$ cat src/rtl/sync_fifo_pkg.sv
// Shared constants and types for the sync_fifo_p synchronous FIFO.
// Holds the default data width, pointer width, depth and occupancy
// thresholds, plus the operation encoding used by the count update.

package sync_fifo_pkg;

    // Default word width and pointer width; depth follows from the pointer.
    localparam int DEF_DATA_W       = 12;
    localparam int DEF_ADDR_W       = 3;
    localparam int DEF_DEPTH        = 1 << DEF_ADDR_W;

    // Default occupancy thresholds for the almost flags.
    localparam int DEF_ALMOST_FULL  = 6;
    localparam int DEF_ALMOST_EMPTY = 1;

    // What the FIFO actually does at a clock edge, after the full/empty
    // gating has been applied to the raw requests.
    typedef enum logic [1:0] {
        OP_IDLE = 2'b00,
        OP_POP  = 2'b01,
        OP_PUSH = 2'b10,
        OP_BOTH = 2'b11
    } fifo_op_e;

    // Folds the two accept strobes into a single operation code.
    function automatic fifo_op_e classify_op(input logic push_ok, input logic pop_ok);
        return fifo_op_e'({push_ok, pop_ok});
    endfunction

endpackage

$ cat src/rtl/sync_fifo_p_if.sv
// Handshake bundle between a FIFO user (master) and sync_fifo_p (slave).
// Carries the push/pop requests, write data, registered read data and the
// occupancy flags. The overflow/underflow error flags only exist when the
// SYNC_FIFO_ERR_EN macro is defined.

interface sync_fifo_p_if
    import sync_fifo_pkg::*;
#(
    parameter int DATA_W = DEF_DATA_W,
    parameter int ADDR_W = DEF_ADDR_W
);

    logic              push;
    logic [DATA_W-1:0] data_in;
    logic              pop;
    logic [DATA_W-1:0] data_out;
    logic              data_valid;
    logic              full;
    logic              empty;
    logic              almost_full;
    logic              almost_empty;
    logic [ADDR_W:0]   count;
`ifdef SYNC_FIFO_ERR_EN
    logic              overflow;
    logic              underflow;
`endif

    // The user side drives requests and write data, and observes the rest.
    modport master (
        output push,
        output data_in,
        output pop,
        input  data_out,
        input  data_valid,
        input  full,
        input  empty,
        input  almost_full,
        input  almost_empty,
`ifdef SYNC_FIFO_ERR_EN
        input  overflow,
        input  underflow,
`endif
        input  count
    );

    // The FIFO side sees requests and produces data and status.
    modport slave (
        input  push,
        input  data_in,
        input  pop,
        output data_out,
        output data_valid,
        output full,
        output empty,
        output almost_full,
        output almost_empty,
`ifdef SYNC_FIFO_ERR_EN
        output overflow,
        output underflow,
`endif
        output count
    );

endinterface

$ cat src/rtl/sync_fifo_p_sdp_ram.sv
// sdp_ram: simple dual-port storage array for sync_fifo_p.
// One write port and one synchronous read port sharing a single clock.
// There is deliberately no reset: contents are only ever read at addresses
// that were written since the FIFO last emptied, so stale words are harmless
// and the array can map onto plain block or distributed RAM.

module sdp_ram
    import sync_fifo_pkg::*;
#(
    parameter int DATA_W = DEF_DATA_W,
    parameter int ADDR_W = DEF_ADDR_W
) (
    input  logic              clk,
    input  logic              wr_en,
    input  logic [ADDR_W-1:0] wr_addr,
    input  logic [DATA_W-1:0] wr_data,
    input  logic              rd_en,
    input  logic [ADDR_W-1:0] rd_addr,
    output logic [DATA_W-1:0] rd_data
);

    localparam int DEPTH = 1 << ADDR_W;

    logic [DATA_W-1:0] mem [DEPTH];

    // Write port: store the incoming word when the FIFO accepts a push.
    always_ff @(posedge clk) begin
        if (wr_en) begin
            mem[wr_addr] <= wr_data;
        end
    end

    // Read port: register the addressed word on an accepted pop and hold it
    // otherwise, so the output stays stable between pops.
    always_ff @(posedge clk) begin
        if (rd_en) begin
            rd_data <= mem[rd_addr];
        end
    end

endmodule

$ cat src/rtl/sync_fifo_p.sv
// sync_fifo_p: single-clock FIFO with registered read data and occupancy flags.
// Pointers, the occupancy count, the flags and the push/pop gating live
// here; the storage array is the sdp_ram sub-module.
// Optional feature: define SYNC_FIFO_ERR_EN to add sticky overflow and
// underflow outputs; without it, rejected requests are silently dropped.

module sync_fifo_p
    import sync_fifo_pkg::*;
#(
    parameter int DATA_W       = DEF_DATA_W,
    parameter int ADDR_W       = DEF_ADDR_W,
    parameter int ALMOST_FULL  = DEF_ALMOST_FULL,
    parameter int ALMOST_EMPTY = DEF_ALMOST_EMPTY
) (
    input  logic         clk,
    input  logic         reset,
    sync_fifo_p_if.slave bus
);

    localparam int DEPTH = 1 << ADDR_W;

    logic [ADDR_W-1:0] wr_ptr;
    logic [ADDR_W-1:0] rd_ptr;
    logic [ADDR_W:0]   count_q;
    logic              valid_q;
    logic              loaded_q;
    logic [DATA_W-1:0] ram_q;

    logic              full_w;
    logic              empty_w;
    logic              push_ok;
    logic              pop_ok;
    fifo_op_e          op;

`ifdef SYNC_FIFO_ERR_EN
    logic              overflow_q;
    logic              underflow_q;
`endif

    // Flags are pure decodes of the registered count, each one independent.
    always_comb begin
        full_w           = (int'(count_q) == DEPTH);
        empty_w          = (count_q == '0);
        bus.full         = full_w;
        bus.empty        = empty_w;
        bus.almost_full  = (int'(count_q) >= ALMOST_FULL);
        bus.almost_empty = (int'(count_q) <= ALMOST_EMPTY);
    end

    // Gate the raw requests with the pre-edge flags. Because a full FIFO
    // refuses the push and an empty one refuses the pop, a simultaneous
    // request at either extreme degrades to a single operation, and the read
    // and write addresses can never collide in the same cycle.
    always_comb begin
        push_ok = bus.push && !full_w;
        pop_ok  = bus.pop  && !empty_w;
        op      = classify_op(push_ok, pop_ok);
    end

    sdp_ram #(
        .DATA_W (DATA_W),
        .ADDR_W (ADDR_W)
    ) u_ram (
        .clk     (clk),
        .wr_en   (push_ok),
        .wr_addr (wr_ptr),
        .wr_data (bus.data_in),
        .rd_en   (pop_ok),
        .rd_addr (rd_ptr),
        .rd_data (ram_q)
    );

    // Pointers advance on their own accepted operation and wrap naturally
    // through the power-of-two address width.
    always_ff @(posedge clk or negedge reset) begin
        if (!reset) begin
            wr_ptr <= '0;
            rd_ptr <= '0;
        end else begin
            if (push_ok) begin
                wr_ptr <= wr_ptr + 1'b1;
            end
            if (pop_ok) begin
                rd_ptr <= rd_ptr + 1'b1;
            end
        end
    end

    // Occupancy count: up on a lone push, down on a lone pop, otherwise held.
    always_ff @(posedge clk or negedge reset) begin
        if (!reset) begin
            count_q <= '0;
        end else begin
            case (op)
                OP_PUSH: count_q <= count_q + 1'b1;
                OP_POP:  count_q <= count_q - 1'b1;
                default: count_q <= count_q;
            endcase
        end
    end

    // data_valid pulses for the cycle after each accepted pop. loaded_q
    // records that the RAM read register holds a real word since the last
    // reset; until then data_out reads as zero, which gives data_out an
    // immediate asynchronous clear without putting a reset on the RAM.
    always_ff @(posedge clk or negedge reset) begin
        if (!reset) begin
            valid_q  <= 1'b0;
            loaded_q <= 1'b0;
        end else begin
            valid_q <= pop_ok;
            if (pop_ok) begin
                loaded_q <= 1'b1;
            end
        end
    end

    // Drive the read-side outputs and the count.
    always_comb begin
        bus.data_out   = loaded_q ? ram_q : '0;
        bus.data_valid = valid_q;
        bus.count      = count_q;
    end

`ifdef SYNC_FIFO_ERR_EN
    // Sticky error flags: overflow on a push refused because the FIFO is
    // full (a push that coincides with an accepted pop is a normal drop, not
    // an error), underflow on any pop refused because the FIFO is empty.
    always_ff @(posedge clk or negedge reset) begin
        if (!reset) begin
            overflow_q  <= 1'b0;
            underflow_q <= 1'b0;
        end else begin
            if (bus.push && full_w && !pop_ok) begin
                overflow_q <= 1'b1;
            end
            if (bus.pop && empty_w) begin
                underflow_q <= 1'b1;
            end
        end
    end

    // Expose the sticky error flags.
    always_comb begin
        bus.overflow  = overflow_q;
        bus.underflow = underflow_q;
    end
`endif

endmodule

$ cat src/flat_wrapper.sv
// flat-port wrapper written by rule: the top's interface ports become plain ports
module sync_fifo_p_flat import sync_fifo_pkg::*;
#(
    parameter int DATA_W       = DEF_DATA_W,
    parameter int ADDR_W       = DEF_ADDR_W,
    parameter int ALMOST_FULL  = DEF_ALMOST_FULL,
    parameter int ALMOST_EMPTY = DEF_ALMOST_EMPTY
)
  (clk, reset, bus_push, bus_data_in, bus_pop, bus_data_out, bus_data_valid, bus_full, bus_empty, bus_almost_full, bus_almost_empty, bus_count);
  sync_fifo_p_if #(.DATA_W(DATA_W), .ADDR_W(ADDR_W)) bus_i ();
  input  logic clk;
  input  logic reset;
  input wire logic [$bits(bus_i.push)-1:0] bus_push;
  input wire logic [$bits(bus_i.data_in)-1:0] bus_data_in;
  input wire logic [$bits(bus_i.pop)-1:0] bus_pop;
  output wire logic [$bits(bus_i.data_out)-1:0] bus_data_out;
  output wire logic [$bits(bus_i.data_valid)-1:0] bus_data_valid;
  output wire logic [$bits(bus_i.full)-1:0] bus_full;
  output wire logic [$bits(bus_i.empty)-1:0] bus_empty;
  output wire logic [$bits(bus_i.almost_full)-1:0] bus_almost_full;
  output wire logic [$bits(bus_i.almost_empty)-1:0] bus_almost_empty;
  output wire logic [$bits(bus_i.count)-1:0] bus_count;
  assign bus_i.push = bus_push;
  assign bus_i.data_in = bus_data_in;
  assign bus_i.pop = bus_pop;
  assign bus_data_out = bus_i.data_out;
  assign bus_data_valid = bus_i.data_valid;
  assign bus_full = bus_i.full;
  assign bus_empty = bus_i.empty;
  assign bus_almost_full = bus_i.almost_full;
  assign bus_almost_empty = bus_i.almost_empty;
  assign bus_count = bus_i.count;
  sync_fifo_p #(.DATA_W(DATA_W), .ADDR_W(ADDR_W), .ALMOST_FULL(ALMOST_FULL), .ALMOST_EMPTY(ALMOST_EMPTY)) u_core (.clk(clk), .reset(reset), .bus(bus_i));
endmodule
$ cat config.mk
export PLATFORM = ihp-sg13g2
export DESIGN_NAME = sync_fifo_p_flat
export DESIGN_NICKNAME = d
export VERILOG_FILES = /design/src/rtl/sync_fifo_pkg.sv /design/src/rtl/sync_fifo_p_if.sv /design/src/rtl/sync_fifo_p_sdp_ram.sv /design/src/rtl/sync_fifo_p.sv /design/src/flat_wrapper.sv
export SDC_FILE = /design/constraint.sdc
export NUM_CORES = 1
export LEC_CHECK = 0
export BUFFER_PORTS_ARGS = -buffer_cell sg13g2_buf_4
export CORE_MARGIN = 20
export CORE_UTILIZATION = 40
export DETAILED_ROUTE_END_ITERATION = 10
export GPL_TIMING_DRIVEN = 1
export PLACE_DENSITY_LB_ADDON = 0.15
export SLEW_MARGIN = 20
export SYNTH_ARGS = -nofsm -noshare
export SYNTH_HDL_FRONTEND = slang
export SYNTH_HIERARCHICAL = 1
export SYNTH_SLANG_ARGS = --single-unit
$ cat constraint.sdc
create_clock -name clk -period 3.9 [get_ports clk]
set_input_delay 0.195 -clock clk [delete_from_list [all_inputs] [get_ports clk]]
set_output_delay 0.195 -clock clk [all_outputs]
set_load 0.02 [all_outputs]
==> results.txt, run 1 <==
The run finished, with violations left. The final reports fail on max-fanout violations. The minimum clock period after layout is 1880 ps.

The clock network latency to the later pin of the worst-skew pair came out at 360 ps. The synthesized netlist occupies a cell area of 0.0105 sq mm. Setup repair after global routing left no endpoint under its margin. In this run the worst hold path is classified as in -> reg. The post-cts repair resize count is 0.

The achievable frequency is 0.532 GHz. The kind of launch point of the worst setup path is a flip-flop. The number of placed I/O pins is 37. The number of storage elements in the synthesis netlist came out at 120. The worst path buffer plus inverter count is 1. The number of antenna diodes in the final layout is 0.

The placed wire-length estimate after detailed placement came out at 12300 microns. The number of port buffers came out at 36. For this design, the sink count on the clock tree is 120.

The overall power after layout is 5.92 mW. The setup slack of the critical path after layout is 2020 ps. The number of search-and-repair iterations in the first detailed-routing pass is 4. The hold violation total from the final report came out at 0.

The average cell area after synthesis is 25.9 sq um. The count of antenna-violating nets left after detailed routing came out at 0. In this run, the number of DRC markers left after iteration 0 of detailed routing was 100. The post-route fraction of the period consumed by the critical path came out at 0.482. After synthesis, the netlist uses 30 different library cells. The total number of placement rows is 42. The fraction of post-synthesis cell area in the top cell type by area came out at 0.558.

The area of the core region is 0.0257 sq mm. The design internal power is 4.67 mW. The number of max-cap violations came out at 0. The maximum level of the CTS H-tree is 5. The number of tap instances came out at 0. The leakage power is 897 nW. The final count of negative-setup-slack endpoints is 0. The clock power share is 0.286. In the final layout, the share of cells above drive strength 1 is 0.148. The slowest stage of the critical path belongs to the cell nor2_1. The number of design rule violations left after detail routing came out at 0. For this block, the via count after detailed routing is 3395. The slew at the pin closest to its max-slew limit came out at 553 ps. For this run, the leading register cell type out of synthesis is dfrbpq_1. The die covers 0.0409 sq mm. The worst relative slew slack is 0.780.

For this design the ratio of total power to cell area is 455 mW/mm^2. The switching share of power came out at 0.212. TritonCTS built the clock tree. The classification of the worst setup path is reg -> reg.

The worst endpoint data arrival time is 2120 ps. The number of global-route vias before repair is 3844. The largest fanout of any net on the critical path is 7.

The share of power burned in combinational logic came out at 0.251. The final-layout fill cell count is 1371. The utilization after layout is 0.507. The total overflow reported by the global router is 0. CTS placed an instance of buf_8 at the clock tree root. The number of pins with negative max-slew slack in the final report came out at 0. The number of clock buffers added by TritonCTS is 49. The effective utilization at floorplan is 0.410. The number of max-fanout violations in the final report came out at 1. The area overhead of the layout relative to synthesis came out at 23.6%. Across the routed clock network, the largest skew measured is 4.12 ps. The Yosys step of the flow raised 5 warnings. The maximum number of pins on one net before global-route repair came out at 17. The post-synthesis sequential area ratio came out at 0.558.

The area of placed instances came out at 0.0114 sq mm. The average wire length per cell after detail routing is 30.0 microns. The finished layout holds 595 standard cells, fillers aside.

The area used by multi-input combinational logic is 0.00405 sq mm. For this run, the slowest stage of the critical path takes 470 ps. After routing the design area is 0.0130 sq mm. The overall die height came out at 202 microns. The most frequent cell after synthesis is mux2_1. Counting stages on the worst path, the most repeated cell is nor2_1. The congestion estimate from routability-driven global placement came to 0.502. The maximum buffer depth of the clock tree is 3. The initial antenna violation count came out at 0. Summed over all instances, the cell type with the most area after synthesis is dfrbpq_1. The worst setup path is captured at a flip-flop.

Hold timing on the final database bottoms out at a slack of 52.1 ps. The number of placed instances with taps included is 537. The chip width came out at 202 microns. The cell type group with the largest total delay on the critical path is simple AND/OR/NAND/NOR gates.

The sequential group share of total power is 0.463. In the final design database the tool counted 605 nets. Walking the worst path, the cells encountered are nor2_1 -> a21oi_1 -> nand2_1 -> nor2_1 -> buf_1 -> mux2_1. The number of cells produced by synthesis is 406. The area taken by flip-flops and latches came out at 0.00588 sq mm. The register clock-pin slew on the reported worst setup and hold paths is 20 ps. The first global-routing pass estimated 27700 microns of wire. The commonest cells after synthesis are 156 x mux2_1, 120 x dfrbpq_1, 17 x and2_1. The highest ir drop seen on vdd came out at 0.00444 V. The power spent charging and discharging nets is 1.25 mW. The critical path required time came out at 4140 ps. Ranked by total cell area, the synthesized netlist is headed by dfrbpq_1 56%, mux2_1 27%, mux4_1 4.3%, buf_8 1.6%, and2_1 1.5%. The wire length reported by the detailed router came out at 17900 microns.

The aggregate negative setup slack is 0 ps. The global-route total usage across every layer is 0.0606. The ratio of routed vias to standard cells is 5.71. The post-placement setup slack is 2000 ps.
==> flip-flops by register name (all words and copies together) (netlist names) <==
signal                 flops
u_core/rd_ptr              3
u_core/u_ram/rd_data      12
u_core/bus.data_valid      1
u_core/bus.count           4
u_core/u_ram/mem          96
u_core/wr_ptr              3
u_core/loaded_q            1
==> power by group through the flow <==
stage	Clock [mW]	Sequential [mW]	Combinational (mW)
6_report	1.70	2.74	1.48
3_5_place_dp	0	2.76	1.48
3_3_place_gp	0	2.75	1.48
2_1_floorplan	0	2.67	1.29
4_1_cts	1.72	2.75	1.50
5_1_grt	1.78	2.80	1.61
==> final timing paths <==
kind / start / end / slack (ps) / cells past startpoint
min in group asynchronous: reset / u_core/bus.count[2] / 390 / 2
setup / recovery: u_core/bus.count[2] / u_core/u_ram/mem[5][2] / 2020 / 6
hold / removal: bus_pop / u_core/loaded_q / 50 / 3
max in group asynchronous: reset / u_core/wr_ptr[2] / 3200 / 3
hold reg to reg: u_core/u_ram/rd_data[10] / u_core/u_ram/rd_data[10] / 310 / 1
setup reg to reg: u_core/bus.count[2] / u_core/u_ram/mem[5][2] / 2020 / 6
==> worst register-to-register path, stage delays in order (launching register included) <==
cell	delay, ps
dfrbpq_1	240
nor2_1	140
a21oi_1	190
nand2_1	160
nor2_1	470
buf_1	350
mux2_1	220
==> cell families (layout without fill, tap and decap cells) <==
logic type      count (synthesis)  in the layout  synth area share
flops                         120            120             0.558
mux                           168            168             0.312
other cells                     1            108          0.000689
xor+xnor                        8              8            0.0110
simple gates                   53             53            0.0474
compound gates                 13             13            0.0138
buf+inv                        43            125            0.0564
==> cell usage in the layout, fill, tap and decap left out, types with 3 or more instances in the layout <==
master	n
nor2b_1	5
buf_8	33
xnor2_1	4
buf_16	16
dfrbpq_1	120
tiehi	108
mux4_1	12
a221oi_1	4
inv_1	13
nand2_1	4
and2_1	17
or2_1	3
xor2_1	4
nand2b_1	4
or3_1	3
mux2_1	156
buf_1	26
buf_4	36
a21oi_1	5
nor2_1	8
==> layout make-up <==
type	count	area share
clock buffers	49	0.116
clock inverters	8	0.00335
inverters	5	0.00209
multi-input cells	242	0.311
flip-flops and latches	120	0.452
tie cells	108	0.0602
repair buffers	63	0.0559
==> timing repair <==
item / 4_1_cts / 5_1_grt
endpoints found under the hold margin: 0 / 4
setup buffers: 0 / 0
hold buffers: 0 / 1
==> metal layers <==
layer   track usage  routed length [microns]
Metal5            0                        0
Metal4            0                       69
Metal3        0.106                     8600
Metal2        0.140                     9190
No activity file was read; power rests on OpenSTA's default activity.
==> run 2, diff against run 1 <==
--- a/config.mk
+++ b/config.mk
@@ -5,6 +5,7 @@
 export SDC_FILE = /design/constraint.sdc
 export NUM_CORES = 1
 export LEC_CHECK = 0
+export ABC_AREA = 1
 export BUFFER_PORTS_ARGS = -buffer_cell sg13g2_buf_4
 export CORE_MARGIN = 20
 export CORE_UTILIZATION = 40
==> constraint.sdc (replaced) <==
create_clock -name clk -period 1.51 [get_ports clk]
set_input_delay 0.0755 -clock clk [delete_from_list [all_inputs] [get_ports clk]]
set_output_delay 0.0755 -clock clk [all_outputs]
set_load 0.02 [all_outputs]
==> results.txt, run 2 <==
The flow ran to the end, but the final reports show violations. The final reports fail on max-fanout violations. The number of antenna repair diodes is 0. The effective utilization at floorplan came out at 0.410. In this run the critical register-to-register path is launched from u_core/bus.count[1].

The final weighted congestion in routability-driven placement is 0.479. The initial antenna violation count came to 0. The largest fanout of any net on the critical path is 8.

The number of pins with negative max-slew slack in the final report is 0. Routed signal wires occupy layers up through Metal4. By startpoint and endpoint, the worst setup path is classified as reg -> reg.

In the routed design, unresolved DRC markers number 0. Clock tree synthesis selected as its root buffer the cell buf_8. The area enclosed by the die boundary is 0.0425 sq mm. The count of unique library cells instantiated by Yosys came out at 22. The clock sink count is 120. The total number of placement rows came out at 43.

The aggregate negative setup slack is 0 ps. The die is 206 microns wide. The critical path required time came out at 1740 ps. Detailed placement ended at an HPWL of 16000 microns. The routed design could run at a clock period as short as 1340 ps. The register with the most flip-flops in the layout has 96 of them.

The share of total power dissipated in sequential elements is 0.451. The clock power share is 0.290. The area overhead of the layout relative to synthesis came out at 27.4%. The number of global-route vias before repair came out at 5345. Among all cell types in the netlist, the one instantiated most often is nand2_1. The average wire length per cell after detail routing came out at 21.9 microns. The TritonCTS clock tree is done. For flop-to-flop paths, the worst setup slack is 170 ps. The count of cells along the worst hold path is 3. The Metal4 layer wire length in the routed design came out at 730 microns. Among all flip-flop cells after synthesis, the most frequent one is dfrbpq_1. 37 I/O pins were placed. Of the available clock period, the critical path in the final layout requires 0.887.

The post-synthesis sequential area ratio is 0.532. For this design the total switching power over the nets is 4.07 mW. The wire length reported by the detailed router came out at 21400 microns. The Metal2 layer wirelength in the final routing came out at 11400 microns. The endpoint identified for the worst register-to-register timing path is u_core/u_ram/mem[5][2].

Of all cell types, the one taking the most synthesized area is dfrbpq_1. The clock arrives with 12.9 ps of skew. The switching share of power is 0.268. Counting the buffers created by CTS gives 49. For this run, the total global-route usage over all layers was measured as 0.0715. No sink is reached through more buffers than the 3 on the longest clock path.

The worst relative slew slack came out at 0.879. The number of search-and-repair iterations in the first detailed-routing pass came out at 4. The number of cells produced by synthesis is 736. The worst setup path is captured at a flip-flop. The worst min-delay path class is in -> reg. The worst endpoint data arrival time is 1570 ps. The startpoint of the most critical hold path is bus_data_in[11]. The area of the core region came out at 0.0269 sq mm. The yosys synthesis warning count came out at 5. The synthesized design contains 120 register bits. Summed over all layers, the global routing overflow is 0. The top cell types in the final layout, fill and taps aside, are 218 x nand2_1, 120 x dfrbpq_1, 109 x inv_1, 108 x tiehi, 97 x o21ai_1. The post-layout net count is 991.

The count of antenna-violating nets left after detailed routing came out at 0. The mapped netlist covers 0.0110 sq mm. The maximum level of the CTS H-tree came out at 5.

The count of buffers added on input and output ports is 36. Derived from the worst setup path, the maximum achievable clock frequency is 0.747 GHz. The hold violation total from the final report is 0.

Setup repair after global routing left no endpoint under its margin. The number of tap instances came out at 0. The highest ir drop seen on vdd came out at 0.0159 V. The ratio of routed vias to standard cells came out at 5.18. The cell depth of the worst flop-to-flop path is 10.

The utilization after layout came out at 0.523. Dividing total power by cell area gives a power density of 1080 mW/mm^2. The register containing the most flip-flops in the final layout is u_core/u_ram/mem. The fraction of post-synthesis cell area in the top cell type by area came out at 0.532. Leaving out fill and tap cells, the most frequent cell in the layout is nand2_1. Dividing the synthesized area by the synthesized cell count gives 15.0 sq um. The worst setup path is launched from a flip-flop. In this run, the number of DRC markers left after iteration 0 of detailed routing was 183. The share of power burned in combinational logic came out at 0.259. The final count of negative-setup-slack endpoints is 0. By count the netlist is led by 218 x nand2_1, 120 x dfrbpq_1, 101 x inv_1. The via count came out at 5080.

The leakage power came out at 886 nW. The first-pass GRT wire length is 34700 microns. Internal power comes to 11.1 mW. The number of max-fanout violations in the final report is 1. The number of max-cap violations came out at 0. Yosys attributes the largest share of cell area to dfrbpq_1 53%, nand2_1 14%, o21ai_1 8.0%, nand3_1 5.3%, inv_1 5.0%.

At the pin with the least slew margin, the transition time is 303 ps. The clock network latency to the later pin of the worst-skew pair came out at 370 ps. The Metal3 wirelength from detailed routing came out at 9320 microns.

The overall die height came out at 206 microns. The path with the worst hold slack has its endpoint at u_core/u_ram/mem[7][11]. Clock-pin slew was measured on the worst setup and hold paths at 20 ps. The share of layout cells above drive strength 1 is 0.123.

The maximum number of pins on one net before global-route repair is 17.
run 2: critical path, cell delays in order (launching register included):
cell	delay, ps
dfrbpq_1	220
nor2_2	130
nand3_1	170
nand2_2	60
inv_1	50
nand2_1	70
inv_2	60
nand2_2	100
buf_1	190
nand2_1	90
o21ai_1	50
run 2: cell type report:
cell class,instances,area [sq um]
clock buffers,49,1500
clock inverters,8,43.5
fillers,1560,12900
inverters,104,579
multi-input cells,474,3960
flip-flops and latches,120,5880
tie cells,108,784
repair buffers,118,1320
run 2: cells by family (layout without fill, tap and decap cells):
| logic type | count (synthesis) | in the layout | share of synthesized area |
|---|---|---|---|
| buffers and inverters | 141 | 279 | 0.109 |
| flip-flops | 120 | 120 | 0.532 |
| AND/OR/NAND/NOR | 352 | 352 | 0.254 |
| AO/OA/AOI/OAI | 115 | 115 | 0.0945 |
| other | 1 | 108 | 0.000657 |
| XOR/XNOR | 7 | 7 | 0.00920 |
run 2: worst max-delay path by stage:
stage	startpoint	endpoint	slack, ps	cells past startpoint
3_3_place_gp	u_core/bus.count[2]	u_core/u_ram/mem[6][7]	200	9
4_1_cts	u_core/bus.count[0]	u_core/u_ram/mem[6][6]	100	8
3_5_place_dp	u_core/bus.count[0]	u_core/u_ram/mem[6][6]	130	8
2_1_floorplan	u_core/bus.count[2]	u_core/u_ram/mem[6][10]	350	9
6_report	u_core/bus.count[1]	u_core/u_ram/mem[5][2]	170	10
5_1_grt	u_core/bus.count[2]	u_core/u_ram/mem[4][3]	40	8
run 2: power by group through the flow:
stage                     Combinational, mW  Sequential (mW)  Clock, mW
after floorplan                        2.92             6.69          0
after global placement                 3.84             6.83          0
after detailed placement               3.92             6.86          0
after CTS                              3.97             6.84       4.45
after global routing                   4.49             6.95       4.63
final                                  3.93             6.84       4.40
run 2: timing repair:
item,4_1_cts,5_1_grt
setup buffers,0,0
endpoints found under the hold margin,20,0
hold buffers,14,0
resized for setup,0,2
setup endpoints to repair,0,4
run 2: metrics by stage:
step / cell area (sq um) / setup slack, ps / std cells / hold WS (ps) / total power, mW
final: 14100 / 171 / 981 / 74.5 / 15.2
after global routing: 14100 / 42.3 / 981 / 63.3 / 16.1
after CTS: 14100 / 102 / 981 / 48.7 / 15.3
after detailed placement: 12300 / 132 / 910 / 246 / 10.8
after global placement: 12300 / 204 / 910 / 245 / 10.7
after floorplan: 11800 / 348 / 843 / 173 / 9.61
run 2: layer usage:
layer / vias to the layer above / track usage
Metal5: - / 0
Metal4: 0 / 0
Metal3: 75 / 0.113
Metal2: 2239 / 0.181
Metal1: 2766 / -
